### src/rtl/puf_ro_eval_if.sv
// Request/result bundle between the PUF challenge/response controller (master)
// and the ring-oscillator pair evaluator (slave).
interface puf_ro_eval_if #(
    parameter int N_RO  = 8,
    parameter int CNT_W = 16,
    parameter int WIN_W = 16,
    parameter int SEL_W = $clog2(N_RO)
);
    logic             i_start;
    logic [SEL_W-1:0] i_sel_a;
    logic [SEL_W-1:0] i_sel_b;
    logic [WIN_W-1:0] i_win;
    logic             o_busy;
    logic             o_valid;
    logic             o_resp;
    logic             o_tie;
    logic             o_err;
    logic [CNT_W-1:0] o_cnt_a;
    logic [CNT_W-1:0] o_cnt_b;

    modport master (
        output i_start, i_sel_a, i_sel_b, i_win,
        input  o_busy, o_valid, o_resp, o_tie, o_err, o_cnt_a, o_cnt_b
    );

    modport slave (
        input  i_start, i_sel_a, i_sel_b, i_win,
        output o_busy, o_valid, o_resp, o_tie, o_err, o_cnt_a, o_cnt_b
    );
endinterface

### src/rtl/puf_ro_eval.sv
// Ring-oscillator PUF evaluator: enables a challenge-selected RO pair, counts
// synchronized rising edges of each over a window and compares the two counts.
module puf_ro_eval #(
    parameter int N_RO       = 8,
    parameter int CNT_W      = 16,
    parameter int WIN_W      = 16,
    parameter int SETTLE_CYC = 4
) (
    input  logic            i_clk,
    input  logic            i_rst_n,
    puf_ro_eval_if.slave    io_bus,
    input  logic [N_RO-1:0] i_ro,
    output logic [N_RO-1:0] o_ro_en
);
    localparam int SEL_W = $clog2(N_RO);
    localparam int SET_W = $clog2(SETTLE_CYC + 1);
    localparam int TMR_W = (WIN_W > SET_W) ? WIN_W : SET_W;
    localparam logic [CNT_W-1:0] CNT_MAX = '1;

    typedef enum logic [2:0] {
        S_IDLE,
        S_SETTLE,
        S_COUNT,
        S_CMP,
        S_ERR
    } state_t;

    state_t           r_state;
    logic [SEL_W-1:0] r_sel_a;
    logic [SEL_W-1:0] r_sel_b;
    logic [WIN_W-1:0] r_win;
    logic [TMR_W-1:0] r_timer;
    logic [CNT_W-1:0] r_cnt_a;
    logic [CNT_W-1:0] r_cnt_b;
    logic [N_RO-1:0]  r_sync1;
    logic [N_RO-1:0]  r_sync2;
    logic [N_RO-1:0]  r_prev;
    logic [N_RO-1:0]  r_ro_en;
    logic             r_busy;
    logic             r_valid;
    logic             r_resp;
    logic             r_tie;
    logic             r_err;
    logic [CNT_W-1:0] r_res_a;
    logic [CNT_W-1:0] r_res_b;

    logic [N_RO-1:0]  w_edge;
    logic [N_RO-1:0]  w_en_pair;
    logic             w_illegal;
    logic [CNT_W-1:0] w_cnt_a_nxt;
    logic [CNT_W-1:0] w_cnt_b_nxt;

    // Every RO bit is synchronized continuously, so the edge detector is
    // already primed for whichever pair gets selected.
    always_ff @(posedge i_clk or negedge i_rst_n) begin
        if (!i_rst_n) begin
            r_sync1 <= '0;
            r_sync2 <= '0;
            r_prev  <= '0;
        end else begin
            r_sync1 <= i_ro;
            r_sync2 <= r_sync1;
            r_prev  <= r_sync2;
        end
    end

    always_comb begin
        w_edge    = r_sync2 & ~r_prev;
        w_illegal = (io_bus.i_sel_a == io_bus.i_sel_b) ||
                    (int'(io_bus.i_sel_a) >= N_RO) ||
                    (int'(io_bus.i_sel_b) >= N_RO) ||
                    (io_bus.i_win == '0);
        w_en_pair = '0;
        w_en_pair[io_bus.i_sel_a] = 1'b1;
        w_en_pair[io_bus.i_sel_b] = 1'b1;
        w_cnt_a_nxt = r_cnt_a;
        w_cnt_b_nxt = r_cnt_b;
        if (r_state == S_COUNT) begin
            if (w_edge[r_sel_a] && (r_cnt_a != CNT_MAX)) w_cnt_a_nxt = r_cnt_a + 1'b1;
            if (w_edge[r_sel_b] && (r_cnt_b != CNT_MAX)) w_cnt_b_nxt = r_cnt_b + 1'b1;
        end
    end

    // Results are taken from the next-count values so the edge seen in the
    // last COUNT cycle is included in the comparison made on the same edge.
    always_ff @(posedge i_clk or negedge i_rst_n) begin
        if (!i_rst_n) begin
            r_state <= S_IDLE;
            r_sel_a <= '0;
            r_sel_b <= '0;
            r_win   <= '0;
            r_timer <= '0;
            r_cnt_a <= '0;
            r_cnt_b <= '0;
            r_ro_en <= '0;
            r_busy  <= 1'b0;
            r_valid <= 1'b0;
            r_resp  <= 1'b0;
            r_tie   <= 1'b0;
            r_err   <= 1'b0;
            r_res_a <= '0;
            r_res_b <= '0;
        end else begin
            r_valid <= 1'b0;
            r_cnt_a <= w_cnt_a_nxt;
            r_cnt_b <= w_cnt_b_nxt;
            case (r_state)
                S_IDLE: begin
                    if (io_bus.i_start) begin
                        r_sel_a <= io_bus.i_sel_a;
                        r_sel_b <= io_bus.i_sel_b;
                        r_win   <= io_bus.i_win;
                        if (w_illegal) begin
                            r_state <= S_ERR;
                            r_valid <= 1'b1;
                            r_err   <= 1'b1;
                            r_resp  <= 1'b0;
                            r_tie   <= 1'b0;
                            r_res_a <= '0;
                            r_res_b <= '0;
                        end else begin
                            r_state <= S_SETTLE;
                            r_busy  <= 1'b1;
                            r_ro_en <= w_en_pair;
                            r_timer <= TMR_W'(SETTLE_CYC - 1);
                            r_cnt_a <= '0;
                            r_cnt_b <= '0;
                        end
                    end
                end
                S_SETTLE: begin
                    if (r_timer == '0) begin
                        r_state <= S_COUNT;
                        r_timer <= TMR_W'(r_win) - 1'b1;
                    end else begin
                        r_timer <= r_timer - 1'b1;
                    end
                end
                S_COUNT: begin
                    if (r_timer == '0) begin
                        r_state <= S_CMP;
                        r_ro_en <= '0;
                        r_valid <= 1'b1;
                        r_resp  <= (w_cnt_a_nxt > w_cnt_b_nxt);
                        r_tie   <= (w_cnt_a_nxt == w_cnt_b_nxt);
                        r_err   <= 1'b0;
                        r_res_a <= w_cnt_a_nxt;
                        r_res_b <= w_cnt_b_nxt;
                    end else begin
                        r_timer <= r_timer - 1'b1;
                    end
                end
                S_CMP: begin
                    r_state <= S_IDLE;
                    r_busy  <= 1'b0;
                end
                S_ERR: begin
                    r_state <= S_IDLE;
                end
                default: begin
                    r_state <= S_IDLE;
                end
            endcase
        end
    end

    assign o_ro_en        = r_ro_en;
    assign io_bus.o_busy  = r_busy;
    assign io_bus.o_valid = r_valid;
    assign io_bus.o_resp  = r_resp;
    assign io_bus.o_tie   = r_tie;
    assign io_bus.o_err   = r_err;
    assign io_bus.o_cnt_a = r_res_a;
    assign io_bus.o_cnt_b = r_res_b;
endmodule

### src/flat_wrapper.sv
// flat-port wrapper written by rule: the top's interface ports become plain ports
module puf_ro_eval_flat 
#(
    parameter int N_RO       = 8,
    parameter int CNT_W      = 16,
    parameter int WIN_W      = 16,
    parameter int SETTLE_CYC = 4
)
  (i_clk, i_rst_n, i_ro, o_ro_en, io_bus_i_start, io_bus_i_sel_a, io_bus_i_sel_b, io_bus_i_win, io_bus_o_busy, io_bus_o_valid, io_bus_o_resp, io_bus_o_tie, io_bus_o_err, io_bus_o_cnt_a, io_bus_o_cnt_b);
  puf_ro_eval_if #(.N_RO(N_RO), .CNT_W(CNT_W), .WIN_W(WIN_W)) io_bus_i ();
  input  logic i_clk;
  input  logic i_rst_n;
  input  logic [N_RO-1:0] i_ro;
  output logic [N_RO-1:0] o_ro_en;
  input wire logic [$bits(io_bus_i.i_start)-1:0] io_bus_i_start;
  input wire logic [$bits(io_bus_i.i_sel_a)-1:0] io_bus_i_sel_a;
  input wire logic [$bits(io_bus_i.i_sel_b)-1:0] io_bus_i_sel_b;
  input wire logic [$bits(io_bus_i.i_win)-1:0] io_bus_i_win;
  output wire logic [$bits(io_bus_i.o_busy)-1:0] io_bus_o_busy;
  output wire logic [$bits(io_bus_i.o_valid)-1:0] io_bus_o_valid;
  output wire logic [$bits(io_bus_i.o_resp)-1:0] io_bus_o_resp;
  output wire logic [$bits(io_bus_i.o_tie)-1:0] io_bus_o_tie;
  output wire logic [$bits(io_bus_i.o_err)-1:0] io_bus_o_err;
  output wire logic [$bits(io_bus_i.o_cnt_a)-1:0] io_bus_o_cnt_a;
  output wire logic [$bits(io_bus_i.o_cnt_b)-1:0] io_bus_o_cnt_b;
  assign io_bus_i.i_start = io_bus_i_start;
  assign io_bus_i.i_sel_a = io_bus_i_sel_a;
  assign io_bus_i.i_sel_b = io_bus_i_sel_b;
  assign io_bus_i.i_win = io_bus_i_win;
  assign io_bus_o_busy = io_bus_i.o_busy;
  assign io_bus_o_valid = io_bus_i.o_valid;
  assign io_bus_o_resp = io_bus_i.o_resp;
  assign io_bus_o_tie = io_bus_i.o_tie;
  assign io_bus_o_err = io_bus_i.o_err;
  assign io_bus_o_cnt_a = io_bus_i.o_cnt_a;
  assign io_bus_o_cnt_b = io_bus_i.o_cnt_b;
  puf_ro_eval #(.N_RO(N_RO), .CNT_W(CNT_W), .WIN_W(WIN_W), .SETTLE_CYC(SETTLE_CYC)) u_core (.i_clk(i_clk), .i_rst_n(i_rst_n), .io_bus(io_bus_i), .i_ro(i_ro), .o_ro_en(o_ro_en));
endmodule
### config.mk
export PLATFORM = asap7
export DESIGN_NAME = puf_ro_eval_flat
export DESIGN_NICKNAME = d
export VERILOG_FILES = /design/src/rtl/puf_ro_eval_if.sv /design/src/rtl/puf_ro_eval.sv /design/src/flat_wrapper.sv
export SDC_FILE = /design/constraint.sdc
export NUM_CORES = 1
export LEC_CHECK = 0
export BUFFER_PORTS_ARGS = -buffer_cell BUFx4_ASAP7_75t_R
export CORE_MARGIN = 1.5
export CORE_UTILIZATION = 55
export CORNER = BC
export DETAILED_ROUTE_END_ITERATION = 7
export PLACE_DENSITY = 0.82
export SLEW_MARGIN = 15
export SYNTH_ARGS = -nofsm -noshare
export SYNTH_HDL_FRONTEND = slang
export SYNTH_SLANG_ARGS = --single-unit
### constraint.sdc
# times in ps, capacitances in fF
create_clock -name i_clk -period 500 [get_ports i_clk]
set_input_delay 25 -clock i_clk [delete_from_list [all_inputs] [get_ports i_clk]]
set_output_delay 25 -clock i_clk [all_outputs]
set_load 0.5 [all_outputs]
# --- Word-level counts from Yosys, hierarchy flattened ---
# Index checks and enable logic that the tools add are counted.
op_classes:
  n_addsub: 4
  eq_ne: 13
  order_cmp: 7
  mux: 55
  n_reduce_logical: 17
  n_bitwise: 3
op_table:
  columns: ["cell", "n"]
  rows:
  - ["2-to-1 mux 16 bit", 18]
  - ["one-hot mux 16 bit (2 select lines)", 2]
  - ["one-hot mux 16 bit (3 select lines)", 1]
  - ["adder 16 x 1 -> 16 bit (second input constant)", 2]
  - ["logical NOT 16 bit", 2]
  - ["!= test 16 bit (second input constant)", 2]
  - ["subtractor 16 x 1 -> 16 bit (second input constant)", 2]
  - ["2-to-1 mux 8 bit", 3]
  - ["== test 16 bit", 1]
  - ["greater-than comparator 16 bit", 1]
  - ["< comparator 3 x 4 -> 1 bit (second input constant)", 4]
  - ["2-to-1 mux 1 bit", 16]
  - ["one-hot mux 8 bit (2 select lines)", 1]
  - ["2-to-1 mux 3 bit", 4]
  - ["AND reduction 4 bit", 3]
  - ["one-hot mux 1 bit (2 select lines)", 5]
  - ["one-hot mux 3 bit (3 select lines)", 1]
  - ["bitwise AND 8 bit", 1]
  - ["!= test 2 bit (second input constant)", 4]
  - ["NOT 8 bit", 1]
  - ["bitwise OR 8 bit", 1]
  - ["binary-select mux 1 bit (select 3 bit)", 2]
  - ["demux 1 bit (select 3 bit)", 2]
  - ["== test 3 x 2 -> 1 bit (second input constant)", 2]
  - ["other kinds (11)", 18]
word_totals:
  inputBits: 33
  wordCells: 117
  reg_bits: 142
  out_inout_bits: 45

# --- Logic depth before layout (Yosys ltp) ---
# Gate-level depths: netlist (run 1).
depth:
  ltp_word: 10
  depth_mapped: 14
  ltp_nobuf: 13

# --- Worst setup path before layout (run 1) ---
# No wires, ideal clock.
synth_timing:
  path_type: "register to register"
  startpoint: "reg u_core.r_cnt_a[1]"
  endpoint: "reg u_core.r_tie (netlist: u_core.io_bus.o_tie)"
  required_time_ps: 484.7
  setup_time_ps: 15.3
  n_path_buf: 2
  setup_slack_ps: 151.4
  synth_period_minus_slack_ps: 348.6
  stages_incl_launch_ff: 14
  t_arrival_ps: 333.4
  cell_sequence: "DFFASRHQNx1 BUFx6f OR5x2 OR3x2 NOR3x2 OR3x2 BUFx12f NOR3x2 OR4x1 AO22x2 OR4x1 OR5x1 OR3x1 OAI21x1"
synth_via:
  elab_chain_len: 7
  word_cells_on_any_way: 8
  cone_classes: "add/sub (1); eq/ne (2); mux (4); reduce/logical (1)"
synth_lines:
  columns: ["element", "line_no", "text"]
  rows:
  - ["start: declaration", "puf_ro_eval.sv:33", "logic [CNT_W-1:0] r_cnt_a;"]
  - ["start signal: assignment", "puf_ro_eval.sv:105", "r_cnt_a <= w_cnt_a_nxt;"]
  - ["branches (longest 3 deep; another with adder 16 x 1 -> 16 bit)", null, null]
  - ["2-to-1 mux 16 bit (*)", "puf_ro_eval.sv:78", "if (r_state == S_COUNT) begin"]
  - ["== test 16 bit (*)", "puf_ro_eval.sv:145", "r_tie <= (w_cnt_a_nxt == w_cnt_b_nxt);"]
  - ["2-to-1 mux 1 bit (*)", "puf_ro_eval.sv:140", "if (r_timer == '0) begin"]
  - ["one-hot mux 1 bit (2 select lines) (*)", "puf_ro_eval.sv:107", "case (r_state)"]
  - ["end signal: assignment", "puf_ro_eval.sv:145", null]
  - ["end: declaration", "puf_ro_eval.sv:42", "logic r_tie;"]
# Mark *: on every way between the ends. The select of a mux whose other input is x is not followed.
# A chain may end at the register's enable or synchronous reset.

# --- Worst setup path after layout (run 1) ---
layout_timing:
  startpoint: "reg u_core.r_timer[1]"
  endpoint: "reg u_core.r_resp (netlist: u_core.io_bus.o_resp)"
layout_via:
  elab_chain_len: 3
layout_lines:
  columns: ["element", "line_no", "text"]
  rows:
  - ["start: declaration", "puf_ro_eval.sv:32", "logic [TMR_W-1:0] r_timer;"]
  - ["start signal: assignment", "puf_ro_eval.sv:125", "r_timer <= TMR_W'(SETTLE_CYC - 1);"]
  - ["start signal: assignment", "puf_ro_eval.sv:134", "r_timer <= TMR_W'(r_win) - 1'b1;"]
  - ["start signal: assignment", "puf_ro_eval.sv:136", "r_timer <= r_timer - 1'b1;"]
  - ["logical NOT 16 bit", "puf_ro_eval.sv:140", null]
  - ["!= test 2 bit (no line)", null, null]
  - ["AND reduction 4 bit (no line)", null, null]
  - ["end signal: assignment", "puf_ro_eval.sv:144", "r_resp <= (w_cnt_a_nxt > w_cnt_b_nxt);"]
  - ["end: declaration", "puf_ro_eval.sv:41", "logic r_resp;"]
# No other way between the ends.

==> results.toml, run 1 <==
[worst_setup_path]
required_ps = 555
cpPeakStageDelay_ps = 57
crit_type = "flop to flop"
cp_cell_sequence = "AND4x2, AND5x2, AND2x4, AND3x1, AND3x1, AND4x2, NAND2x1, AO21x1, INVx4, OR2x2, OA21x2, AND4x1, AOI22x1"
slowest_stage = "DFFASRHQNx1"
crit_path_end_kind = "flop"
start_kind = "flop"
arrival_ps = 440
crit_path_max_fanout = 31

[clock_tree]
clkLatencyLatePin_ps = 64
cts_resized = 0
cts_buffers = 17
cts_tree = "built"
cts_buffer_depth = 2
clock-root-buffer = "BUFx4"
clk_pin_slew_ps = 15
clock_sinks = 142
htreeDepth = 4

[min_path]
hold_path.class = "input port to flop"

[global_route]
grtUsageTotal = 0.09547
gr-total-overflow = 0
grt_max_degree = 111
grt_pass1_vias = 8235
grt_pass1_wl_um = 4046

[pwr]
netSwitchingPower_mw = 0.2398
p_sw_frac = 0.3020
power_frac_clock = 0.546
combPwrFrac = 0.073
power_density_nw_per_um2 = 5373
total_power_mw = 0.7939
p_leak_nw = 88.47
ir_drop_mv = 2.847
p_int_mw = 0.5540
seqPwrFrac = 0.382

[timing]
finalCritPeriodShare = 0.7682
fin_setup_tns_ps = 0
slew_headroom = 0.4028
rsz0062_at_grt = "no"
final.min_clock_period_ps = 384.1
setup_viol = 0
fin_ws_ps = 115.9
tightest_slew_ps = 191.1
hold_violations = 0
maxSlewViolCount = 0
clock_skew_ps = 5.025
fmax_mhz = 2603

[synthesis]
postSynthAreaPerCell_um2 = 0.1447
yosysTopAreaCell = "DFFASRHQNx1"
synth_cells = 838
ys.flop_type = "DFFASRHQNx1"
synth_seq_area_share = 0.4440
synthArstFlopShare = 1.000
synthTopCellsByArea = "DFFASRHQNx1, AO21x1, XNOR2x2"
synth_seq_cells = 142
yosysUniqueCellTypes = 51
synth_area_um2 = 121.2
synth.most_common_cell = "DFFASRHQNx1"
yosysWarnings = 1
synth_top_area_frac = 0.4440
synth_common_cells = "DFFASRHQNx1, INVx1, AO21x1"

[route]
drt-wirelength-per-cell_um = 2.027
totalWireLength_um = 2520
vias = 8954
ant_nets = 0
drt-initial-drc-count = 236
route.detailed.drc = 0
viasPerCell = 7.204
drtPass1Iterations = 4

[final_layout]
finalNonFillerCells = 1243
area_growth_pct = 21.89
fillers = 1068
nets = 1155
drive_gt1_frac = 0.3436
diodes = 0
multi_input_area_um2 = 59.12
seq_area_um2 = 53.83

[floorplan]
ios = 78
die_height_um = 17.85
core-area_um2 = 215.7
start_util = 0.5620
dieArea_um2 = 318.5
die_width_um = 17.85
rows = 54

[place]
dp_hpwl_um = 1723
dpl.cell_count = 1129
dp_slack_ps = 122.1
gp_congestion = 0.5574
io_buffers = 77

[outcome]
status = "completed"

[flow_run]
drv_cap = 0
power groups by stage:
stage	Combinational (mW)	Clock, mW	Sequential [mW]
final	0.0576	0.433	0.303
after global routing	0.0608	0.450	0.303
after CTS	0.0561	0.435	0.303
after detailed placement	0.0436	0	0.310
after global placement	0.0433	0	0.310
after floorplan	0.0249	0	0.310
critical path: cells and delay by family (launching register included):
kind,cells,cell delay (ps)
flip-flops,1,57
buffers and inverters,1,25
AND/OR/NAND/NOR,9,241
AO/OA/AOI/OAI,3,49
through the flow:
step             util  hold slack [ps]  area, µm²
2_1_floorplan       -            8.097      127.4
3_3_place_gp   0.6276            30.87      135.4
3_5_place_dp   0.6276            31.23      135.4
4_1_cts        0.6843          0.03626      147.6
5_1_grt        0.6850           0.8912      147.8
6_report       0.6850            3.400      147.8
cells by family after synthesis:
family	synth area share
simple gates	0.2425
compound gates	0.1758
buf+inv	0.06795
flops	0.4440
xor+xnor	0.06615
fa+ha+maj	0.003247
other cells	0.0003608
flip-flops by register name (all words and copies together), names as in the netlist:
register,flops
u_core.r_cnt_a,16
u_core.io_bus.o_cnt_a,16
u_core.io_bus.o_tie,1
u_core.r_sync2,8
u_core.io_bus.o_busy,1
u_core.io_bus.o_valid,1
u_core.r_state,3
u_core.r_sel_a,3
u_core.r_prev,8
u_core.io_bus.o_resp,1
u_core.r_timer,16
u_core.r_sync1,8
u_core.io_bus.o_err,1
u_core.io_bus.o_cnt_b,16
u_core.r_win,16
u_core.o_ro_en,8
u_core.r_cnt_b,16
u_core.r_sel_b,3
path summary, 6_finish.rpt:
kind	startpoint	endpoint	slack, ps	cells after the start
worst min register to register	u_core.r_sync1[6]	u_core.r_sync2[6]	29	1
min in group asynchronous	i_rst_n	u_core.r_cnt_b[3]	14	4
worst min-delay path	io_bus_i_win[8]	u_core.r_win[8]	3	4
max in group asynchronous	i_rst_n	u_core.r_win[9]	426	4
worst max-delay path	u_core.r_timer[1]	u_core.io_bus.o_resp	116	13
worst max register to register	u_core.r_timer[1]	u_core.io_bus.o_resp	116	13
cell type report:
type | count | share of cell area
clock buffer | 19 | 0.02516
clock inverter | 13 | 0.01815
inverter | 107 | 0.03197
multi-input combinational | 548 | 0.4001
sequential | 142 | 0.3643
tap | 108 | 0.02131
tie | 142 | 0.04203
timing repair buffer | 164 | 0.09699
layout by cell type (no fill, tap or decap), types with 15 or more instances in the layout:
master / n
AND2x2: 38
AND3x1: 43
AND4x1: 22
AO21x1: 81
BUFx10: 16
BUFx2: 82
BUFx4: 78
DFFASRHQNx1: 142
INVx1: 106
NAND2x1: 29
NOR2x1: 51
OA21x2: 26
OAI21x1: 19
OR2x2: 17
OR3x1: 38
OR4x1: 15
TIEHIx1: 142
XNOR2x2: 30
XOR2x2: 20
layer usage:
layer,global-route usage,wire length [µm]
M4,0.02488,299
M6,0,0
M2,0.2222,878
M7,0,0
M5,0.02213,73
M3,0.1973,1268
what timing repair did:
action                    CTS  global route
setup buffers               0             0
hold endpoints to repair   65             3
hold buffers               80             2
No activity file was read; power rests on OpenSTA's default activity.
==> inputs of run 2 (changes only) <==
==> constraint.sdc (replaced) <==
# times in ps, capacitances in fF
create_clock -name i_clk -period 370 [get_ports i_clk]
set_input_delay 18.5 -clock i_clk [delete_from_list [all_inputs] [get_ports i_clk]]
set_output_delay 18.5 -clock i_clk [all_outputs]
set_load 0.5 [all_outputs]
==> results.toml, run 2 (synthesis results as in run 1) <==
[floorplan]
core-area_um2 = 215.7
die_width_um = 17.85
dieArea_um2 = 318.5
ios = 78
rows = 54
die_height_um = 17.85
start_util = 0.5620

[worst_setup_path]
crit_path_max_fanout = 13
required_ps = 416
arrival_ps = 408
crit_type = "flop to flop"
cpPeakStageDelay_ps = 52
start_kind = "flop"
crit_path_frequent_cell = "OR3x2"
cp-startpoint = "u_core.r_sel_a[0]"
slowest_stage = "DFFASRHQNx1"
crit_path_end_kind = "flop"
r2r_start = "u_core.r_sel_a[0]"
cp_cell_sequence = "INVx1, OR3x2, AO33x2, OR3x2, OR4x2, OA211x2, OR4x1, AO21x1, OR3x2, OR3x1, OAI21x1"

[pwr]
ir_drop_mv = 3.742
p_leak_nw = 94.31
power_density_nw_per_um2 = 7164

[route]
drtPass1Iterations = 4
drt-wirelength-per-cell_um = 2.023
route.detailed.drc = 0
drt-initial-drc-count = 233
vias = 9165
totalWireLength_um = 2610
ant_nets = 0
viasPerCell = 7.105

[outcome]
status = "completed"

[clock_tree]
cts_buffers = 17
clock_sinks = 142
clock-root-buffer = "BUFx4"
clkLatencyLatePin_ps = 66
htreeDepth = 4
cts_tree = "built"
clk_pin_slew_ps = 13
cts_buffer_depth = 2

[place]
gp_congestion = 0.5709
dpl.cell_count = 1156
dp_hpwl_um = 1795
io_buffers = 77
dp_slack_ps = 13.77

[timing]
hold_violations = 0
clock_skew_ps = 7.281
fin_ws_ps = 7.672
whs_ps = 2.928
fin_setup_tns_ps = 0
finalCritPeriodShare = 0.9793
tightest_slew_ps = 268.9
rsz0062_at_grt = "no"
setup_viol = 0
slew_headroom = 0.1597
maxSlewViolCount = 0
fmax_mhz = 2760
final.min_clock_period_ps = 362.3

[final_layout]
area_growth_pct = 24.62
seq_area_um2 = 53.83
drive_gt1_frac = 0.3706
diodes = 0
nets = 1202
final_cell_mix = "DFFASRHQNx1, TIEHIx1, INVx1"
multi_input_area_um2 = 59.14
finalNonFillerCells = 1290
final_core_util = 0.7003
fillers = 1024

[min_path]
worstHoldStart = "io_bus_i_start"
hold_path.class = "input port to flop"

[global_route]
grt_pass1_wl_um = 4210
grt_pass1_vias = 8481
gr-total-overflow = 0
grtUsageTotal = 0.09969
grt_max_degree = 88

[flow_run]
drv_cap = 0
[run 2: cell types whose count changed in the layout (fill, tap and decap cells not counted), sizes merged]
cell / previous run / this run
BUF: 183 / 232
CKINVDC: 6 / 3
INV: 114 / 115
[run 2: critical path: cells and delay by family, from the launching register on]
kind,cells,cell delay [ps]
compound gates,4,86
flops,1,52
buf+inv,1,19
simple gates,6,184
[run 2: routing by layer]
layer  wire length [µm]  GRT usage  up-vias  part of all wire
M1                    -          -     3404                 -
M2                  890     0.2321     4991              0.34
M3                 1347     0.2091      689              0.52
M4                  304    0.02500       81              0.12
M5                   68    0.01988        0             0.026
M6                    0          0        0                 0
M7                    0          0        -                 0
[run 2: layout make-up]
| cell class | instances | share of cell area |
|---|---|---|
| multi-input cells | 548 | 0.3914 |
| clock buffers | 21 | 0.02702 |
| well taps | 108 | 0.02085 |
| inverters | 107 | 0.03127 |
| repair buffers | 211 | 0.1203 |
| tie cells | 142 | 0.04111 |
| clock inverters | 11 | 0.01168 |
| flip-flops and latches | 142 | 0.3563 |
[run 2: per-stage QoR]
step / power, mW / instance area, µm²
after floorplan: 0.4520 / 127.4
after global placement: 0.4781 / 137.8
after detailed placement: 0.4788 / 137.8
after CTS: 1.083 / 150.8
after global routing: 1.108 / 151.1
final: 1.082 / 151.1
[run 2: report_power, final]
group,internal (mW),leakage [nW],switching (mW)
Combinational,0.0341,73.4,0.0459
Sequential,0.407,16.2,0.00272
Clock,0.330,4.76,0.262
Total,0.771,94.3,0.311
[run 2: worst paths after layout]
kind / end / slack, ps / depth (start not counted)
max in group asynchronous: u_core.r_timer[7] / 297 / 3
hold reg to reg: u_core.r_sync2[3] / 28 / 1
min in group asynchronous: u_core.r_cnt_b[8] / 5 / 3
setup reg to reg: u_core.io_bus.o_tie / 8 / 11
hold / removal: u_core.r_state[0] / 3 / 4
setup / recovery: u_core.io_bus.o_tie / 8 / 11
[run 2: timing repair]
action / CTS / global route
resized for setup: 0 / 1
setup buffers: 0 / 2
endpoints found under the hold margin: 67 / 1
hold buffers: 99 / 1
endpoints found under the setup margin: 0 / 2
==> inputs of run 3 (changes only) <==
--- a/config.mk
+++ b/config.mk
@@ -5,12 +5,13 @@
 export SDC_FILE = /design/constraint.sdc
 export NUM_CORES = 1
 export LEC_CHECK = 0
-export BUFFER_PORTS_ARGS = -buffer_cell BUFx4_ASAP7_75t_R
+export ABC_AREA = 1
 export CORE_MARGIN = 1.5
 export CORE_UTILIZATION = 55
 export CORNER = BC
 export DETAILED_ROUTE_END_ITERATION = 7
-export PLACE_DENSITY = 0.82
+export DONT_BUFFER_PORTS = 1
+export PLACE_DENSITY = 0.79
 export SLEW_MARGIN = 15
 export SYNTH_ARGS = -nofsm -noshare
 export SYNTH_HDL_FRONTEND = slang
==> results.toml, run 3 <==
[timing]
setup_viol = 0
hold_violations = 0
clock_skew_ps = 5.213
fmax_mhz = 2814
finalCritPeriodShare = 0.9606
slew_headroom = 0.2828
maxSlewViolCount = 0
final.min_clock_period_ps = 355.4
rsz0062_at_grt = "no"
tightest_slew_ps = 229.5
fin_setup_tns_ps = 0

[floorplan]
die_height_um = 19.13
rows = 59
start_util = 0.5581
ios = 78
die_width_um = 19.13
core-area_um2 = 256.3
dieArea_um2 = 365.8

[worst_setup_path]
crit_path_max_fanout = 6
crit_type = "flop to flop"
required_ps = 417
arrival_ps = 402
crit_path_end_kind = "flop"
start_kind = "flop"

[place]
dpl.cell_count = 1323
dp_hpwl_um = 1995
gp_congestion = 0.5694
io_buffers = 0

[final_layout]
nets = 1394
area_growth_pct = 16.26
diodes = 0
drive_gt1_frac = 0.2489
finalNonFillerCells = 1492
final_common_cell = "NOR2x1"
final_cell_mix = "NOR2x1, INVx1, DFFASRHQNx1, TIEHIx1"

[global_route]
grt_pass1_wl_um = 4598
grt_pass1_vias = 9316
gr-total-overflow = 0
grt_max_degree = 82
grtUsageTotal = 0.09603

[synthesis]
yosysWarnings = 1
synth_seq_cells = 142
yosysTopAreaCell = "DFFASRHQNx1"
yosysUniqueCellTypes = 40
synthArstFlopShare = 1.000
synth_cells = 1083
synth_area_um2 = 143.1
ys.flop_type = "DFFASRHQNx1"
synth.most_common_cell = "NOR2x1"
synth_common_cells = "NOR2x1, INVx1, DFFASRHQNx1"
synth_seq_area_share = 0.3763
synth_top_area_frac = 0.3763
synthTopCellsByArea = "DFFASRHQNx1, NOR2x1, NAND2x1"
postSynthAreaPerCell_um2 = 0.1321

[route]
drtPass1Iterations = 4
vias = 9961
ant_nets = 0
viasPerCell = 6.676
totalWireLength_um = 2844
drt-initial-drc-count = 212
route.detailed.drc = 0
drt-wirelength-per-cell_um = 1.906

[min_path]
hold_path.class = "input port to asynchronous set/reset pin"

[clock_tree]
clkLatencyLatePin_ps = 64
cts_tree = "built"
htreeDepth = 4
cts_setup_buffers = 0
clock_sinks = 142
clk_pin_slew_ps = 13
cts_buffer_depth = 2
clock-root-buffer = "BUFx4"
cts_buffers = 17

[pwr]
power_density_nw_per_um2 = 6446
p_leak_nw = 100.5
ir_drop_mv = 3.137

[outcome]
status = "completed"

[flow_run]
drv_cap = 0
==> run 3: cell count changes after synthesis, moves of 14 or more <==
cell / delta
AOI21x1: +93
NAND3x1: +17
OR3x1: -36
OR2x2: -14
OA21x2: -16
XNOR2x2: -24
NOR2x1: +103
NAND2x1: +109
AND4x1: -18
XOR2x2: +27
AO21x1: -34
INVx1: +44
OAI21x1: +55
==> run 3: cell type report <==
type	instances	area, µm²
Fill cell	1270	90.03
Clock buffer	20	3.689
Timing Repair Buffer	157	12.07
Tie cell	142	6.211
Sequential cell	142	53.83
Inverter	161	7.290
Tap cell	118	3.441
Clock inverter	12	1.254
Multi-Input combinational cell	740	78.53
==> run 3: metal layers <==
layer  global-route usage  up-vias  wire (µm)  share of wire
M2                 0.2161     5527       1000           0.35
M4                0.02702       56        302           0.11
M3                 0.2027      554       1474           0.52
M7                      0        -          0              0
M5                0.02103        0         67          0.024
M1                      -     3824          -              -
M6                      0        0          0              0
==> run 3: final timing paths <==
check | startpoint | to | slack [ps] | cells past startpoint
worst max-delay path | u_core.r_cnt_a[3] | u_core.io_bus.o_tie | 15 | 17
worst min-delay path | i_rst_n | u_core.r_cnt_a[1] | 3 | 4
worst max register to register | u_core.r_cnt_a[3] | u_core.io_bus.o_tie | 15 | 17
worst min register to register | u_core.r_sync1[5] | u_core.r_sync2[5] | 27 | 1
max in group asynchronous | i_rst_n | u_core.r_sel_b[2] | 247 | 5
min in group i_clk | io_bus_i_win[12] | u_core.r_win[12] | 4 | 5
==> run 3: what timing repair did <==
| action | CTS | global route |
|---|---|---|
| endpoints found under the setup margin | 0 | 0 |
| hold buffers | 136 | 1 |
| endpoints found under the hold margin | 184 | 1 |
==> run 3: power by group <==
part,switching (mW),internal [mW]
clock,0.254,0.294
combinational,0.0578,0.0320
sequential,0.00315,0.431
total,0.315,0.757
==> run 3: critical path: stages, from the launching register on <==
cell and delay [ps]:
DFFASRHQNx1 55, NOR2x1 22, NAND2x2 16, NOR2x2 19
NAND2x2 18, INVx4 11, AOI21x1 29, BUFx3 26
NOR2x1 10, OAI21x1 16, NAND2x1 21, XNOR2x2 24
NOR2x1 11, NAND2x2 11, INVx2 7, NAND2x1 10
OR2x2 19, OAI21x1 8
==> run 3: kinds of logic after synthesis <==
| logic type | synth area share |
|---|---|
| AO/OA/AOI/OAI | 0.1945 |
| XOR/XNOR | 0.06309 |
| flip-flops | 0.3763 |
| buffers and inverters | 0.07501 |
| other | 0.0003057 |
| AND/OR/NAND/NOR | 0.2909 |
==> run 3: through the flow <==
stage	util	total power [mW]	setup WS [ps]	hold slack (ps)	area [µm²]
final	0.6488	1.072	14.58	3.298	166.3
after detailed placement	0.5901	0.4945	27.20	8.586	151.3
after global placement	0.5901	0.4941	31.38	8.582	151.3
after global routing	0.6488	1.101	3.075	1.260	166.3
after floorplan	-	0.4925	58.18	1.597	149.2
after CTS	0.6485	1.076	23.16	0.2533	166.2
